This run uses the IHP SG13G2 PDK with a modified .lib file. The gates' delay, capacitance and power values were changed, so the results differ from those of the original IHP SG13G2. The other PDK files (.lef, .gds, wire RC) are unchanged.

File: src/rtl/cook_ctrl.sv
`timescale 1ns/1ps
// cook_ctrl: microwave cooking sequencer with start-edge detection, pause/resume,
// a tick-counted DONE hold period and a duty-cycled magnetron enable.
module cook_ctrl #(
  parameter int LEVELS     = 4,
  parameter int DONE_TICKS = 3,
  parameter int LW         = $clog2(LEVELS)
) (
  input  logic          clk,
  input  logic          resetn,
  input  logic          startn,
  input  logic          stopn,
  input  logic          clearn,
  input  logic          door_closed,
  input  logic          timer_done,
  input  logic          tick,
  input  logic [LW-1:0] power_sel,
  output logic [1:0]    state,
  output logic          cooking,
  output logic          mag_on,
  output logic          done
);

  localparam int HW = $clog2(DONE_TICKS + 1);

  typedef enum logic [1:0] {
    IDLE  = 2'd0,
    COOK  = 2'd1,
    PAUSE = 2'd2,
    DONE  = 2'd3
  } state_e;

  state_e        state_q, state_d;
  logic [LW-1:0] lvl_q, lvl_d;
  logic [LW-1:0] duty_q, duty_d;
  logic [HW-1:0] hold_q, hold_d;
  logic          start_prev_q, start_prev_d;
  logic          start_armed_q, start_armed_d;
  logic          mag_on_q, mag_on_d;

  logic          start_evt;
  logic          start_ok;
  logic [LW-1:0] power_lvl;
  logic [LW-1:0] duty_next;
  logic [HW-1:0] hold_inc;

  // The armed flag blocks a start event until startn has been seen high once
  // after reset, so a button held through reset release does not start cooking.
  always_comb begin
    start_prev_d  = startn;
    start_armed_d = start_armed_q | startn;
    start_evt     = start_armed_q & start_prev_q & ~startn;
    start_ok      = start_evt & door_closed & stopn & clearn & ~timer_done;
    power_lvl     = ({1'b0, power_sel} >= (LW+1)'(LEVELS)) ? LW'(LEVELS - 1) : power_sel;
    duty_next     = (duty_q == LW'(LEVELS - 1)) ? '0 : duty_q + LW'(1);
    hold_inc      = hold_q + HW'(1);
  end

  always_ff @(posedge clk or negedge resetn) begin
    if (!resetn) begin
      state_q <= IDLE;
    end else begin
      state_q <= state_d;
    end
  end

  always_ff @(posedge clk or negedge resetn) begin
    if (!resetn) begin
      lvl_q         <= '0;
      duty_q        <= '0;
      hold_q        <= '0;
      start_prev_q  <= 1'b1;
      start_armed_q <= 1'b0;
      mag_on_q      <= 1'b0;
    end else begin
      lvl_q         <= lvl_d;
      duty_q        <= duty_d;
      hold_q        <= hold_d;
      start_prev_q  <= start_prev_d;
      start_armed_q <= start_armed_d;
      mag_on_q      <= mag_on_d;
    end
  end

  // The duty counter only advances on a tick when COOK is held; any
  // transition out of COOK on the same edge swallows the tick.
  always_comb begin
    state_d = state_q;
    lvl_d   = lvl_q;
    duty_d  = duty_q;
    hold_d  = hold_q;
    case (state_q)
      IDLE: begin
        hold_d = '0;
        if (start_ok) begin
          state_d = COOK;
          lvl_d   = power_lvl;
          duty_d  = '0;
        end
      end
      COOK: begin
        hold_d = '0;
        if (!clearn) begin
          state_d = IDLE;
        end else if (timer_done) begin
          state_d = DONE;
        end else if (!stopn || !door_closed) begin
          state_d = PAUSE;
        end else if (tick) begin
          duty_d = duty_next;
        end
      end
      PAUSE: begin
        hold_d = '0;
        if (!clearn) begin
          state_d = IDLE;
        end else if (timer_done) begin
          state_d = DONE;
        end else if (start_ok) begin
          state_d = COOK;
        end
      end
      DONE: begin
        if (!clearn || !door_closed) begin
          state_d = IDLE;
          hold_d  = '0;
        end else if (tick) begin
          if (hold_inc == HW'(DONE_TICKS)) begin
            state_d = IDLE;
            hold_d  = '0;
          end else begin
            hold_d = hold_inc;
          end
        end
      end
      default: begin
        state_d = IDLE;
        hold_d  = '0;
      end
    endcase
  end

  // mag_on looks at next-state values so it drops on the very edge COOK is left.
  always_comb begin
    mag_on_d = (state_d == COOK) && (duty_d <= lvl_d);
    state    = state_q;
    cooking  = (state_q == COOK);
    done     = (state_q == DONE);
    mag_on   = mag_on_q;
  end

  mag_only_in_cook: assert property (@(posedge clk) disable iff (!resetn)
    mag_on_q |-> (state_q == COOK));
  duty_in_range: assert property (@(posedge clk) disable iff (!resetn)
    (duty_q <= LW'(LEVELS - 1)) && (lvl_q <= LW'(LEVELS - 1)));
  hold_in_range: assert property (@(posedge clk) disable iff (!resetn)
    hold_q < HW'(DONE_TICKS));

endmodule

File: config.mk
export PLATFORM = ihp-sg13g2
export DESIGN_NAME = cook_ctrl
export DESIGN_NICKNAME = d
export VERILOG_FILES = /design/src/rtl/cook_ctrl.sv
export SDC_FILE = /design/constraint.sdc
export NUM_CORES = 1
export LEC_CHECK = 0
export BUFFER_PORTS_ARGS = -buffer_cell sg13g2_buf_4
export CAP_MARGIN = 25
export CORE_AREA = 18 18 81 84
export DETAILED_ROUTE_END_ITERATION = 6
export DIE_AREA = 0 0 99 102
export LIB_FILES = /design/modified/sg13g2_stdcell_typ_1p20V_25C.lib
export PLACE_DENSITY = 0.47
export SLEW_MARGIN = 25
export SYNTH_ARGS = -nofsm -noshare
export SYNTH_HDL_FRONTEND = slang
export SYNTH_SLANG_ARGS = --single-unit
File: constraint.sdc
create_clock -name clk -period 1.7 [get_ports clk]
set_input_delay 0.255 -clock clk [delete_from_list [all_inputs] [get_ports clk]]
set_output_delay 0.255 -clock clk [all_outputs]
set_load 0.02 [all_outputs]
File: ihp-sg13g2_excerpts/config.mk
# Some lines of ihp-sg13g2/config.mk
# The design's config.mk overrides what is set with ?=.
export DONT_USE_CELLS += \
sg13g2_lgcp_1 \
sg13g2_sighold \
sg13g2_slgcp_1 \
sg13g2_dfrbp_2
export CORE_MARGIN ?= 17.5
export PLACE_DENSITY ?= 0.65
export MIN_ROUTING_LAYER    ?= Metal2
export MAX_ROUTING_LAYER    ?= Metal5
File: ihp-sg13g2_excerpts/tech.lef
# Some lines of ihp-sg13g2/lef/sg13g2_tech.lef
LAYER Metal2
  TYPE ROUTING ;
  DIRECTION VERTICAL ;
  PITCH 0.48 ;
  WIDTH 0.20 ;
END Metal2
LAYER Metal3
  TYPE ROUTING ;
  DIRECTION HORIZONTAL ;
  PITCH 0.42 ;
  WIDTH 0.20 ;
END Metal3
LAYER Metal4
  TYPE ROUTING ;
  DIRECTION VERTICAL ;
  PITCH 0.48 ;
  WIDTH 0.20 ;
END Metal4
LAYER Metal5
  TYPE ROUTING ;
  DIRECTION HORIZONTAL ;
  PITCH 0.42 ;
  WIDTH 0.20 ;
END Metal5
# Some lines of ihp-sg13g2/lef/sg13g2_stdcell.lef
SITE CoreSite
  CLASS CORE ;
  SIZE 0.48 BY 3.78 ;
END CoreSite
File: ihp-sg13g2_excerpts/setRC.tcl
# Some lines of ihp-sg13g2/setRC.tcl
# Resistance in kohm and capacitance in pF, per um of wire. Final timing uses extracted values instead.
set_layer_rc -layer Metal2 -resistance 2.53519E-03 -capacitance 1.69121E-04
set_layer_rc -layer Metal3 -resistance 1.54329E-03 -capacitance 1.82832E-04
set_layer_rc -layer Metal4 -resistance 6.31424E-04 -capacitance 1.66454E-04
set_layer_rc -layer Metal5 -resistance 6.84051E-04 -capacitance 8.57431E-05
set_wire_rc -signal -resistance 2.07259E-03 -capacitance 1.73072E-04
set_wire_rc -clock -resistance 2.48603E-03 -capacitance 1.44812E-04
File: ihp-sg13g2_excerpts/modified/cells.lib
/* Modified .lib (not the original IHP SG13G2 values) */
/* Excerpt of the modified library that the flow read. It holds, for a selection of cell families,
   the type with the most instances after synthesis (run 1). Some cells of the worst setup path
   after synthesis (run 1) are included. Some of that path's arcs have their delay table, with only
   the index points near the path's slews and loads. Further tables are examples, with their first
   few index points only. Everything else is left out. */
/* /design/modified/sg13g2_stdcell_typ_1p20V_25C.lib (modified) */
library (sg13g2_stdcell_typ_1p20V_25C) {
  delay_model : table_lookup;
  capacitive_load_unit (1,pf);
  leakage_power_unit : "1pW";
  time_unit : "1ns";
  voltage_unit : "1V";
  nom_voltage : 1.2;
  power_lut_template (POWER_7x7ds1) {
    variable_1 : input_transition_time;
    variable_2 : total_output_net_capacitance;
  }
  lu_table_template (TIMING_DELAY_7x7ds1) {
    variable_1 : input_net_transition;
    variable_2 : total_output_net_capacitance;
  }
  power_lut_template (passive_POWER_7x1ds1) {
    variable_1 : input_transition_time;
  }
  cell (sg13g2_a21oi_1) {
    area : 9.072;
    cell_leakage_power : 58.3833;
    pin (Y) {
      direction : "output";
      function : "!((A1*A2)+B1)";
      timing () {
        related_pin : "A1";
        timing_sense : negative_unate;
        timing_type : combinational;
        cell_fall (TIMING_DELAY_7x7ds1) {
          index_1 ("0.0186, 0.0966, 0.174, 0.3294");
          index_2 ("0.001, 0.0234");
          values ( \
            "0.0331692, 0.112793", \
            "0.0576514, 0.148081", \
            "0.0729677, 0.179118", \
            "0.094185, 0.228272" \
          );
        }
      }
      internal_power () {
        related_pin : "B1";
        rise_power (POWER_7x7ds1) {
          index_1 ("0.0186, 0.0966");
          index_2 ("0.001, 0.0234, 0.039");
          values ( \
            "0.00163154, 0.00195706, 0.00192703", \
            "0.00158829, 0.00177601, 0.00181095" \
          );
        }
      }
    }
    pin (A1) {
      direction : "input";
      capacitance : 0.00406879;
    }
    pin (A2) {
      direction : "input";
      capacitance : 0.00411681;
    }
    pin (B1) {
      direction : "input";
      capacitance : 0.00388569;
    }
  }
  cell (sg13g2_and2_1) {
    area : 9.072;
    cell_leakage_power : 74.3094;
    pin (X) {
      direction : "output";
      function : "(A*B)";
      timing () {
        related_pin : "A";
        timing_sense : positive_unate;
        timing_type : combinational;
        cell_rise (TIMING_DELAY_7x7ds1) {
          index_1 ("0.0186, 0.0966");
          index_2 ("0.001, 0.0234, 0.039");
          values ( \
            "0.0590048, 0.120223, 0.159119", \
            "0.0876536, 0.149738, 0.188566" \
          );
        }
      }
    }
    pin (A) {
      direction : "input";
      capacitance : 0.00361044;
    }
    pin (B) {
      direction : "input";
      capacitance : 0.00360129;
    }
  }
  cell (sg13g2_dfrbpq_1) {
    area : 48.9888;
    cell_leakage_power : 193.996;
    pin (Q) {
      direction : "output";
      function : "IQ";
      timing () {
        related_pin : "CLK";
        timing_sense : non_unate;
        timing_type : rising_edge;
        cell_rise (TIMING_DELAY_7x7ds1) {
          index_1 ("0.0186, 0.0966, 0.174");
          index_2 ("0.001, 0.0234, 0.039");
          values ( \
            "0.139118, 0.197185, 0.235736", \
            "0.172556, 0.231135, 0.269789", \
            "0.195401, 0.253873, 0.292517" \
          );
        }
      }
    }
    pin (CLK) {
      direction : "input";
      capacitance : 0.00254811;
      internal_power () {
        rise_power (passive_POWER_7x1ds1) {
          index_1 ("0.0186, 0.0966, 0.174");
          values ( \
            "0.0112677, 0.0108737, 0.0109006" \
          );
        }
      }
    }
    pin (D) {
      direction : "input";
      capacitance : 0.00130605;
    }
    pin (RESET_B) {
      direction : "input";
      capacitance : 0.00467973;
    }
    ff (IQ,IQN) {
      clear : "RESET_B'";
      clocked_on : "CLK";
      next_state : "D";
    }
  }
  cell (sg13g2_inv_1) {
    area : 5.4432;
    cell_leakage_power : 33.3917;
    pin (Y) {
      direction : "output";
      function : "!(A)";
      timing () {
        related_pin : "A";
        timing_sense : negative_unate;
        timing_type : combinational;
        cell_rise (TIMING_DELAY_7x7ds1) {
          index_1 ("0.0186, 0.0966");
          index_2 ("0.001, 0.0234");
          values ( \
            "0.0240607, 0.0993294", \
            "0.0466051, 0.149033" \
          );
        }
      }
    }
    pin (A) {
      direction : "input";
      capacitance : 0.00335492;
    }
  }
  cell (sg13g2_mux2_1) {
    area : 18.144;
    cell_leakage_power : 118.243;
    pin (X) {
      direction : "output";
      function : "(!S*A0)+(S*A1)";
      timing () {
        related_pin : "A0";
        timing_sense : positive_unate;
        timing_type : combinational;
        cell_rise (TIMING_DELAY_7x7ds1) {
          index_1 ("0.0186, 0.0966");
          index_2 ("0.001, 0.0234");
          values ( \
            "0.0629876, 0.119291", \
            "0.0913016, 0.14787" \
          );
        }
      }
    }
    pin (A0) {
      direction : "input";
      capacitance : 0.00272494;
    }
    pin (A1) {
      direction : "input";
      capacitance : 0.00282692;
    }
    pin (S) {
      direction : "input";
      capacitance : 0.0049493;
    }
  }
  cell (sg13g2_nand2_1) {
    area : 7.2576;
    cell_leakage_power : 33.3107;
    pin (Y) {
      direction : "output";
      function : "!(A*B)";
      internal_power () {
        related_pin : "B";
        rise_power (POWER_7x7ds1) {
          index_1 ("0.0186, 0.0966, 0.174");
          index_2 ("0.001, 0.0234");
          values ( \
            "0.00174552, 0.00187754", \
            "0.00160901, 0.00175573", \
            "0.00171311, 0.00170054" \
          );
        }
      }
    }
    pin (A) {
      direction : "input";
      capacitance : 0.00291479;
    }
    pin (B) {
      direction : "input";
      capacitance : 0.0030079;
    }
  }
  cell (sg13g2_nand3b_1) {
    area : 12.7008;
    pin (Y) {
      direction : "output";
      function : "!(!A_N*B*C)";
      timing () {
        related_pin : "A_N";
        timing_sense : positive_unate;
        timing_type : combinational;
        cell_fall (TIMING_DELAY_7x7ds1) {
          index_1 ("0.0186, 0.0966, 0.174");
          index_2 ("0.001, 0.0234");
          values ( \
            "0.0670103, 0.18837", \
            "0.0947839, 0.216161", \
            "0.111876, 0.233318" \
          );
        }
      }
    }
    pin (A_N) {
      direction : "input";
      capacitance : 0.00224479;
    }
    pin (B) {
      direction : "input";
      capacitance : 0.00300282;
    }
    pin (C) {
      direction : "input";
      capacitance : 0.00301974;
    }
  }
  cell (sg13g2_nor2b_1) {
    area : 9.072;
    cell_leakage_power : 45.5903;
    pin (Y) {
      direction : "output";
      function : "!(A+!B_N)";
    }
    pin (A) {
      direction : "input";
      capacitance : 0.00266037;
    }
    pin (B_N) {
      direction : "input";
      capacitance : 0.002062;
    }
  }
  cell (sg13g2_nor4_2) {
    area : 21.7728;
    pin (Y) {
      direction : "output";
      function : "!(A+B+C+D)";
      timing () {
        related_pin : "C";
        timing_sense : negative_unate;
        timing_type : combinational;
        cell_rise (TIMING_DELAY_7x7ds1) {
          index_1 ("0.0966, 0.174, 0.3294");
          index_2 ("0.001, 0.0468, 0.078");
          values ( \
            "0.141653, 0.482934, 0.710484", \
            "0.161228, 0.512808, 0.740652", \
            "0.189306, 0.573341, 0.803324" \
          );
        }
      }
    }
    pin (A) {
      direction : "input";
      capacitance : 0.00524058;
    }
    pin (B) {
      direction : "input";
      capacitance : 0.00520262;
    }
    pin (C) {
      direction : "input";
      capacitance : 0.00516157;
    }
    pin (D) {
      direction : "input";
      capacitance : 0.00503591;
    }
  }
  cell (sg13g2_o21ai_1) {
    area : 9.072;
    cell_leakage_power : 44.324;
    pin (Y) {
      direction : "output";
      function : "!((A1+A2)*B1)";
      timing () {
        related_pin : "A2";
        timing_sense : negative_unate;
        timing_type : combinational;
        cell_rise (TIMING_DELAY_7x7ds1) {
          index_1 ("0.0186, 0.0966, 0.174");
          index_2 ("0.001, 0.0234");
          values ( \
            "0.079538, 0.294255", \
            "0.11954, 0.342709", \
            "0.147617, 0.390041" \
          );
        }
      }
    }
    pin (A1) {
      direction : "input";
      capacitance : 0.00330412;
    }
    pin (A2) {
      direction : "input";
      capacitance : 0.00327379;
    }
    pin (B1) {
      direction : "input";
      capacitance : 0.00314544;
    }
  }
  cell (sg13g2_or2_1) {
    area : 9.072;
    cell_leakage_power : 51.7028;
    pin (X) {
      direction : "output";
      function : "(A+B)";
      timing () {
        related_pin : "B";
        timing_sense : positive_unate;
        timing_type : combinational;
        cell_fall (TIMING_DELAY_7x7ds1) {
          index_1 ("0.0186, 0.0966");
          index_2 ("0.001, 0.0234");
          values ( \
            "0.0851561, 0.149287", \
            "0.116797, 0.181785" \
          );
        }
      }
    }
    pin (A) {
      direction : "input";
      capacitance : 0.00234531;
    }
    pin (B) {
      direction : "input";
      capacitance : 0.00218226;
    }
  }
  cell (sg13g2_xnor2_1) {
    area : 14.5152;
    cell_leakage_power : 149.971;
    pin (Y) {
      direction : "output";
      function : "!(A^B)";
      timing () {
        related_pin : "B";
        timing_sense : non_unate;
        timing_type : combinational;
        cell_fall (TIMING_DELAY_7x7ds1) {
          index_1 ("0.174, 0.3294");
          index_2 ("0.001, 0.0234");
          values ( \
            "0.0833229, 0.204682", \
            "0.103702, 0.256029" \
          );
        }
      }
    }
    pin (A) {
      direction : "input";
      capacitance : 0.0053407;
    }
    pin (B) {
      direction : "input";
      capacitance : 0.00483389;
    }
  }
}
(results with the modified .lib)
-- Cells and area after synthesis (run 1), for the excerpt's cell types
- instances and area (cell type ; number ; area of all instances (um^2)):
    dfrbpq_1 ; 11 ; 538.9
    a21oi_1 ; 6 ; 54.4
    inv_1 ; 6 ; 32.7
    nand2_1 ; 5 ; 36.3
    nor2b_1 ; 4 ; 36.3
    o21ai_1 ; 4 ; 36.3
    nor4_2 ; 3 ; 65.3
    mux2_1 ; 2 ; 36.3
    nand3b_1 ; 2 ; 25.4
    and2_1 ; 2 ; 18.1
    or2_1 ; 2 ; 18.1
    xnor2_1 ; 1 ; 14.5
    other types (7) ; 13 ; 127.0
    total ; 61 ; 1039.7

-- Slew, load and delay along the worst setup path after synthesis (run 1)
Ideal clock, no wire load.
- path type: input -> register
- arrival at the input port: 0.2550 ns
- arc by arc (cell type ; timing arc ; edges ; slew at the input (ns) ; fanout ; output load (pF) ; arc delay (ns)):
    nand3b_1 ; A_N -> Y ; fall -> fall ; 0.0000 ; 3 ; 0.0129 ; 0.1248
    nor4_2 ; C -> Y ; fall -> rise ; 0.1154 ; 5 ; 0.0184 ; 0.2769
    xnor2_1 ; B -> Y ; rise -> fall ; 0.2691 ; 1 ; 0.0021 ; 0.1029
    or2_1 ; B -> X ; fall -> fall ; 0.0526 ; 2 ; 0.0064 ; 0.1145
    o21ai_1 ; A2 -> Y ; fall -> rise ; 0.0379 ; 1 ; 0.0040 ; 0.1188
    a21oi_1 ; A1 -> Y ; rise -> fall ; 0.1074 ; 1 ; 0.0013 ; 0.0611
- data arrival time: 1.0540 ns
- data required time: 1.5895 ns
- setup slack: 0.5356 ns

(results with the modified .lib)
==> out/results.ini, run 1 <==
[run_status]
run_status=finished, final reports clean

[synthesis]
yosysWarnings=1
ys_types=19
synth_nets=71
synth-seq-area-share_pct=51.83
synthCells=61
netlist_area_sq_mm=0.001040
ys_seq_elements=11
postSynthAreaPerCell_sq_um=17.04

[worst_hold_path]
hold_path_class=input pin to flop

[floorplan]
die_area_sq_mm=0.01010
die_h_um=102
n_tap_cell=0
die_x_um=99
fp-row-count=17
ios=15
core_sq_mm=0.004010
start_util_pct=25.93

[power_and_ir_drop]
p_leak_nw=89.91
powerDensity_mw_per_mm2=395.8
vdd_drop_max_mv=1.418
finalPower_mw=0.5085

[sta]
tightest_slew_ns=0.2972
min_period_over_period_pct=70.12
min_period_ns=1.192
hold_viol=0
max_freq_mhz=838.9
grt_setup_unrepaired=false
setup_tns_ns=0
slew_headroom_pct=88.15
slew_viol_final=0
drv_fanout=0
finClkSkew_ns=0.009666
setup_viol=0

[worst_setup_path]
path_cells=inv_1 -> nor4_2 -> xnor2_1 -> or2_1 -> o21ai_1 -> a21oi_1
slowest_stage=nor4_2
worstSetupPathType=flop to flop
r2r_setup_slack_ns=0.51
path_buf_inv=1
slowest_delay_ns=0.31
start_kind=flop
crit_fanout=6
critical_path.top_delay_family=simple AND/OR/NAND/NOR gates
cp.required_ns=1.76
cp-end-kind=flop
cp_data_arrival_time_ns=1.25

[grt]
grt_first_pass_wirelength_um=3189
antenna_found_initial=0
grt_usage_pct=3.077
grt_pass1_vias=518
grt_start_max_net_pins=9
grt_overflow=0

[final_layout]
diodes=0
fillCellCount=279
post-route-util_pct=32.04
multiInputGateArea_sq_um=468.1
drive_gt1_share_pct=25.00
seq_area_sq_um=538.9
layout.cells.non_filler=80
area_growth_pct=23.56
num-nets-final=91

[clock_network]
clk_pin_slew_ns=0.07
root_buffer=buf_2
clock_latency_ns=0.17
cts_inserted_buffers=3
hold_buffers=0
cts_tree=done
cts_max_path_buffers=2
cts_setup_buffers=0
cts_resized=0
cts.sinks=11
h-tree-depth=1

[drt]
wl_um=1881
via_per_inst=5.763
routed-via-count=461
detail_route.wl_per_cell_um=23.51
drt_pre_antenna_iters=4
route.detailed.drc=0
drt-initial-drc-count=17
ant_nets=0

[placed_design]
io_buffer_count=14
dp_hpwl_um=1535
place.gp.congestion=0.4806
placed_cells=76

[flow_run]
cap_violations=0

[area by class of cell]
cell class              count  area share, %
inverters                   6          2.542
repair buffers             15          16.38
flip-flops and latches     11          41.95
clock buffers               4          2.684
multi-input cells          44          36.44
[through the flow]
| stage | setup slack, ns | hold WS [ns] | cell area, sq um |
|---|---|---|---|
| finish | 0.5080 | 0.2181 | 1285 |
| global route | 0.3410 | 0.1970 | 1285 |
| CTS | 0.4997 | 0.2096 | 1285 |
| detailed placement | 0.3581 | 0.2765 | 1250 |
| global placement | 0.4011 | 0.2752 | 1250 |
| floorplan | 0.5355 | 0.2516 | 1040 |
[flip-flops by register name, indices dropped and copies added, names as in the netlist]
| signal | count |
|---|---|
| duty_q | 2 |
| lvl_q | 2 |
| mag_on | 1 |
| start_armed_q | 1 |
| hold_q | 2 |
| state | 2 |
| start_prev_q | 1 |
[Yosys cell counts]
master | number | area, sq um
a21o_1 | 2 | 25.40
and2_1 | 2 | 18.14
a21oi_1 | 6 | 54.43
nor2b_1 | 4 | 36.29
xnor2_1 | 1 | 14.52
and3_1 | 1 | 12.70
nand3_1 | 2 | 18.14
nand2_1 | 5 | 36.29
o21ai_1 | 4 | 36.29
nor4_1 | 1 | 10.89
nor2_1 | 3 | 21.77
nor4_2 | 3 | 65.32
inv_1 | 6 | 32.66
dfrbpq_1 | 11 | 538.9
nand3b_1 | 2 | 25.40
nand2b_1 | 3 | 27.22
nand4_1 | 1 | 10.89
mux2_1 | 2 | 36.29
or2_1 | 2 | 18.14
[cell families (layout without fill, tap and decap cells)]
family                 after synthesis  after routing  synth area share, %
AO/OA/AOI/OAI                       12             12                11.17
XOR/XNOR                             1              1                1.396
buffers and inverters                6             25                3.141
flip-flops                          11             11                51.83
multiplexers                         2              2                3.490
AND/OR/NAND/NOR                     29             29                28.97
[placed cells by master, fill, tap and decap left out, types with 3 or more instances in the layout]
master / count
dfrbpq_1: 11
nor2_1: 3
nor2b_1: 4
buf_2: 3
o21ai_1: 4
a21oi_1: 6
inv_1: 6
nand2_1: 5
buf_4: 14
nor4_2: 3
nand2b_1: 3
[worst paths after layout]
check,startpoint,end,depth (start not counted)
worst max-delay path,state[0]$_DFF_PN0_,mag_on$_DFF_PN0_,6
worst min-delay path,startn,start_prev_q$_DFF_PN1_,2
worst max register to register,state[0]$_DFF_PN0_,mag_on$_DFF_PN0_,6
worst min register to register,start_armed_q$_DFF_PN0_,start_armed_q$_DFF_PN0_,2
max in group asynchronous,resetn,hold_q[1]$_DFFE_PN0P_,2
min in group asynchronous,resetn,lvl_q[1]$_DFF_PN0_,1
[power by group]
| group | total (mW) | switching (mW) | internal [mW] |
|---|---|---|---|
| Clock | 0.0847 | 0.0520 | 0.0326 |
| Combinational | 0.0464 | 0.0230 | 0.0234 |
| Sequential | 0.377 | 0.00758 | 0.370 |
| Total | 0.509 | 0.0826 | 0.426 |
[routing by layer]
layer / global-route usage, % / wire [um] / vias to the layer above
Metal1: - / - / 255
Metal2: 7.334 / 1064 / 201
Metal3: 5.165 / 792 / 5
Metal4: 0 / 24 / 0
Metal5: 0 / 0 / -
(Power assumes the default switching activity.)
==> inputs of run 2 (changes only) <==
--- a/config.mk
+++ b/config.mk
@@ -11,7 +11,7 @@
 export DETAILED_ROUTE_END_ITERATION = 6
 export DIE_AREA = 0 0 99 102
 export LIB_FILES = /design/modified/sg13g2_stdcell_typ_1p20V_25C.lib
-export PLACE_DENSITY = 0.47
+export PLACE_DENSITY = 0.49
 export SLEW_MARGIN = 25
 export SYNTH_ARGS = -nofsm -noshare
 export SYNTH_HDL_FRONTEND = slang
==> constraint.sdc (replaced) <==
create_clock -name clk -period 1.09 [get_ports clk]
set_input_delay 0.1635 -clock clk [delete_from_list [all_inputs] [get_ports clk]]
set_output_delay 0.1635 -clock clk [all_outputs]
set_load 0.02 [all_outputs]
(results with the modified .lib)
==> run 2 against run 1 <==
  * Routed wire length shrank 6.1%
  * Global-route usage shrank 0.29 points
  * Maximum frequency grew 12%
  * Combinational power grew 64%
  * Clock power grew 51%
  * Non-clock buffer count grew 12
  * Via count grew 7.4%
  * Critical path type unchanged
  * Critical endpoint unchanged
  * Largest cell class unchanged
  * Largest power group unchanged
  * Highest routed layer unchanged
==> out/results.ini, run 2 (same netlist as run 1, synthesis figures left out) <==
[sta]
slew_viol_final=0  ; unchanged
hold_viol=0  ; unchanged
finClkSkew_ns=0.004183  ; -0.005483 ns
max_freq_mhz=936.6  ; +12%
grt_setup_unrepaired=true
drv_fanout=0  ; unchanged
min_period_over_period_pct=97.95  ; +28 points
slew_headroom_pct=91.75  ; +3.6 points
tightest_slew_ns=0.2068  ; -0.09047 ns
setup_viol=0  ; unchanged
min_period_ns=1.068  ; -0.1243 ns
holdWs_ns=0.1351  ; -0.08297 ns

[clock_network]
cts_inserted_buffers=3  ; unchanged
root_buffer=buf_2
clock_latency_ns=0.16  ; about the same
clk_pin_slew_ns=0.06  ; about the same
cts_tree=done
cts_max_path_buffers=2  ; unchanged
hold_buffers=0  ; unchanged
cts.sinks=11  ; unchanged
h-tree-depth=1  ; unchanged

[floorplan]
die_h_um=102  ; unchanged
fp-row-count=17  ; unchanged
ios=15  ; unchanged
die_area_sq_mm=0.01010  ; unchanged
start_util_pct=25.93  ; unchanged
n_tap_cell=0  ; unchanged
core_sq_mm=0.004010  ; unchanged
die_x_um=99  ; unchanged

[worst_setup_path]
cp.required_ns=1.14  ; -0.62 ns
start_kind=flop
crit_fanout=8  ; +2
cp-end-kind=flop
worstSetupPathType=flop to flop
cp_data_arrival_time_ns=1.12  ; -0.13 ns

[final_layout]
drive_gt1_share_pct=26.09  ; +1.1 points
mostFrequentLayoutCell=buf_4
seq_area_sq_um=542.5  ; +0.67%
diodes=0  ; unchanged
area_growth_pct=32.63
fillCellCount=267  ; -4.3%
layout.cells.non_filler=92  ; +15%
num-nets-final=103  ; +13%
final_cell_mix=buf_4, buf_1, dfrbpq_1, a21oi_1
multiInputGateArea_sq_um=468.1  ; unchanged

[drt]
routed-via-count=495  ; +7.4%
wl_metal3_um=757  ; -4.4%
drt-initial-drc-count=12  ; -5
drt_pre_antenna_iters=4  ; unchanged
via_per_inst=5.380  ; -6.6%
highest_layer=Metal4
ant_nets=0  ; unchanged
metal4_length_um=2  ; -92%
wl_metal2_um=1006  ; -5.5%
detail_route.wl_per_cell_um=19.20  ; -18%
wl_um=1766  ; -6.1%
route.detailed.drc=0  ; unchanged

[power_and_ir_drop]
powerDensity_mw_per_mm2=575.8  ; +45%
vdd_drop_max_mv=3.847  ; +170%
finalPower_mw=0.7940  ; +56%
p_leak_nw=87.75  ; -2.4%

[run_status]
run_status=finished, final reports clean

[flow_run]
cap_violations=0  ; unchanged

[grt]
grt_pass1_vias=530  ; +2.3%
grt_overflow=0  ; unchanged
grt_first_pass_wirelength_um=3052  ; -4.3%
grt_usage_pct=2.785  ; -0.29 points
antenna_found_initial=0  ; unchanged
grt_start_max_net_pins=9  ; unchanged

[placed_design]
dp_hpwl_um=1469  ; -4.3%
placed_cells=87  ; +14%
place.gp.congestion=0.4705  ; -2.1%
io_buffer_count=14  ; unchanged

[worst_hold_path]
hold_path_class=input pin to flop

## run 2: cell types whose count changed in the layout (fill, tap and decap cells not counted), sizes merged
cell	before	now
buf	19	31
## run 2: cell type report
| type | count | area share [%] |
|---|---|---|
| timing repair buffer | 27 | 21.71 |
| clock buffer | 4 | 2.500 |
| inverter | 6 | 2.500 |
| sequential | 11 | 39.34 |
| multi-input combinational | 44 | 33.95 |
## run 2: final timing paths
| path | from | endpoint | slack [ns] | depth (start not counted) |
|---|---|---|---|---|
| max | state[1]$_DFF_PN0_ | mag_on$_DFF_PN0_ | 0.02 | 6 |
| min | startn | start_prev_q$_DFF_PN1_ | 0.14 | 2 |
| max reg2reg | state[1]$_DFF_PN0_ | mag_on$_DFF_PN0_ | 0.02 | 6 |
| min reg2reg | hold_q[0]$_DFFE_PN0P_ | hold_q[1]$_DFFE_PN0P_ | 0.29 | 2 |
| max in group asynchronous | resetn | mag_on$_DFF_PN0_ | 0.66 | 2 |
| min in group asynchronous | resetn | lvl_q[0]$_DFF_PN0_ | 0.17 | 1 |
## run 2: worst max-delay path, cell delays in order, from the launching register on
cell and delay (ns):
dfrbpq_2 0.21, nor4_2 0.22, buf_2 0.14, xnor2_1 0.06, or2_1 0.12, o21ai_1 0.14
a21oi_1 0.07
## run 2: timing repair
action	4_1_cts	5_1_grt
pin swaps	1	0
endpoints found under the setup margin	1	1
cloned	0	0
setup buffers	1	0
gates resized for setup	2	1
## run 2: routing by layer
metal	GRT usage, %	up-vias
Metal5	0	-
Metal4	0	0
Metal3	4.831	2
Metal2	6.441	213
Metal1	-	280
## run 2: through the flow
stage	util (%)	setup TNS (ns)	area, sq um	setup WS [ns]
after floorplan	-	0	1040	0.01705
after global placement	33.21	-0.1379	1332	-0.09918
after detailed placement	33.21	-0.1804	1332	-0.1152
after CTS	34.34	0	1377	0.004335
after global routing	34.39	-0.05436	1379	-0.05436
final	34.39	0	1379	0.02232
## run 2: where the power goes
group | internal [mW] | total, mW | switching (mW)
registers | 0.578 | 0.590 | 0.0118
clock network | 0.0507 | 0.128 | 0.0770
logic | 0.0397 | 0.0762 | 0.0365
==> inputs of run 3 (changes only) <==
--- a/config.mk
+++ b/config.mk
@@ -5,13 +5,13 @@
 export SDC_FILE = /design/constraint.sdc
 export NUM_CORES = 1
 export LEC_CHECK = 0
-export BUFFER_PORTS_ARGS = -buffer_cell sg13g2_buf_4
 export CAP_MARGIN = 25
 export CORE_AREA = 18 18 81 84
 export DETAILED_ROUTE_END_ITERATION = 6
 export DIE_AREA = 0 0 99 102
+export DONT_BUFFER_PORTS = 1
 export LIB_FILES = /design/modified/sg13g2_stdcell_typ_1p20V_25C.lib
-export PLACE_DENSITY = 0.49
+export PLACE_DENSITY = 0.44
 export SLEW_MARGIN = 25
 export SYNTH_ARGS = -nofsm -noshare
 export SYNTH_HDL_FRONTEND = slang
(results with the modified .lib)
==> run 3 against run 2 <==
  * Sequential cell count stayed put
  * Largest cell class unchanged
  * Non-clock buffer count is 15 lower
  * Die area stayed put
  * Register-to-register slack better by 0.03 ns
==> out/results.ini, run 3 (same netlist as run 1, synthesis figures left out) <==
[run_status]
run_status=finished, final reports clean

[floorplan]
die_x_um=99  ; unchanged
n_tap_cell=0  ; unchanged
start_util_pct=25.93  ; unchanged
fp-row-count=17  ; unchanged
ios=15  ; unchanged
core_sq_mm=0.004010  ; unchanged
die_h_um=102  ; unchanged
die_area_sq_mm=0.01010  ; unchanged

[sta]
hold_viol=0  ; unchanged
holdWs_ns=0.04404  ; -0.09105 ns
slew_headroom_pct=91.89  ; +0.14 points
setup_tns_ns=0  ; unchanged
finClkSkew_ns=0.01180  ; +0.007616 ns
slew_viol_final=0  ; unchanged
min_period_ns=1.037  ; -0.03034 ns
setup_viol=0  ; unchanged
drv_fanout=0  ; unchanged
min_period_over_period_pct=95.17  ; -2.8 points
max_freq_mhz=964.0  ; +2.9%
grt_setup_unrepaired=true
tightest_slew_ns=0.2034  ; -0.003421 ns

[worst_setup_path]
cp-end-kind=flop
r2r_setup_slack_ns=0.05  ; +0.03 ns
worstSetupPathType=flop to flop
crit_path_start=state[1]$_DFF_PN0_
r2r_start=state[1]$_DFF_PN0_
start_kind=flop
regToRegEndpoint=mag_on$_DFF_PN0_
cp_data_arrival_time_ns=1.10  ; -0.02 ns
crit_fanout=6  ; -2
crit_end=mag_on$_DFF_PN0_
reg2regPathDepth=6  ; unchanged
cp.required_ns=1.15  ; about the same

[power_and_ir_drop]
p_leak_nw=91.98  ; +4.8%
vdd_drop_max_mv=2.297  ; -40%
powerDensity_mw_per_mm2=661.5  ; +15%

[final_layout]
layout.cells.non_filler=77  ; -16%
num-nets-final=88  ; -15%
mostFrequentLayoutCell=buf_1
fin_area_sq_mm=0.001168  ; -15%
post-route-util_pct=29.14  ; -5.2 points
final_cell_mix=buf_1, dfrbpq_1, a21oi_1, inv_1, nand2_1
area_growth_pct=12.39
diodes=0  ; unchanged
drive_gt1_share_pct=12.99  ; -13 points

[drt]
drt-initial-drc-count=8  ; -4
detail_route.wl_per_cell_um=22.14  ; +15%
drt_pre_antenna_iters=5  ; +1
wl_um=1705  ; -3.5%
route.detailed.drc=0  ; unchanged
routed-via-count=441  ; -11%
via_per_inst=5.727  ; +6.4%
ant_nets=0  ; unchanged

[placed_design]
placed_cells=71  ; -18%
place.gp.congestion=0.4640  ; -1.4%
dp_hpwl_um=1354  ; -7.8%
io_buffer_count=0  ; -14
dpl_cell_area_sq_mm=0.001114  ; -16%

[flow_run]
cap_violations=0  ; unchanged

[worst_hold_path]
hold_path_class=input pin to flop

[clock_network]
cts_tree=done
root_buffer=buf_2
hold_buffers=0  ; unchanged
cts.sinks=11  ; unchanged
cts_max_path_buffers=2  ; unchanged
cts_inserted_buffers=3  ; unchanged
clock_latency_ns=0.17  ; about the same
clk_pin_slew_ns=0.07  ; about the same
h-tree-depth=1  ; unchanged

[grt]
grt_usage_pct=2.649  ; -0.14 points
grt_first_pass_wirelength_um=2836  ; -7.1%
antenna_found_initial=0  ; unchanged
grt_start_max_net_pins=12  ; +3
grt_overflow=0  ; unchanged
grt_pass1_vias=457  ; -14%

## run 3: area by class of cell
cell class                      count  area (sq um)
Inverter                            6         34.47
Sequential cell                    11         542.5
Timing Repair Buffer               12         88.91
Fill cell                         279          2841
Clock buffer                        4         34.47
Multi-Input combinational cell     44         468.1
## run 3: routing by layer
layer	wire (um)	GRT usage (%)
Metal4	3	0
Metal2	896	5.830
Metal3	805	4.831
Metal5	0	0
## run 3: per-stage QoR
step	setup WS, ns	power [mW]
after global routing	-0.06118	0.8038
after CTS	0.01539	0.7780
after global placement	-0.03645	0.6459
after detailed placement	-0.008566	0.6454
final	0.05266	0.7729
after floorplan	0.01705	0.6332
## run 3: worst min path at each step
stage | startpoint | endpoint | cells past startpoint | slack (ns)
floorplan | startn | start_prev_q$_DFF_PN1_ | 1 | 0.22
global placement | startn | start_prev_q$_DFF_PN1_ | 1 | 0.23
detailed placement | startn | start_prev_q$_DFF_PN1_ | 1 | 0.23
CTS | startn | start_prev_q$_DFF_PN1_ | 1 | 0.04
global route | startn | start_prev_q$_DFF_PN1_ | 1 | 0.03
finish | startn | start_prev_q$_DFF_PN1_ | 1 | 0.04
## run 3: power by group
group | internal [mW] | switching (mW) | total [mW]
logic | 0.0235 | 0.0233 | 0.0467
clock network | 0.0509 | 0.0863 | 0.137
registers | 0.577 | 0.0114 | 0.589
total | 0.652 | 0.121 | 0.773
## run 3: critical path, cell delays in order (launching register included)
cell,delay [ns]
dfrbpq_2,0.21
nor4_2,0.18
buf_2,0.14
xnor2_1,0.06
or2_1,0.12
o21ai_1,0.15
a21oi_1,0.07
## run 3: repair_timing
action	CTS	global route
setup buffers	0	2
resized for setup	0	3
endpoints found under the setup margin	0	1
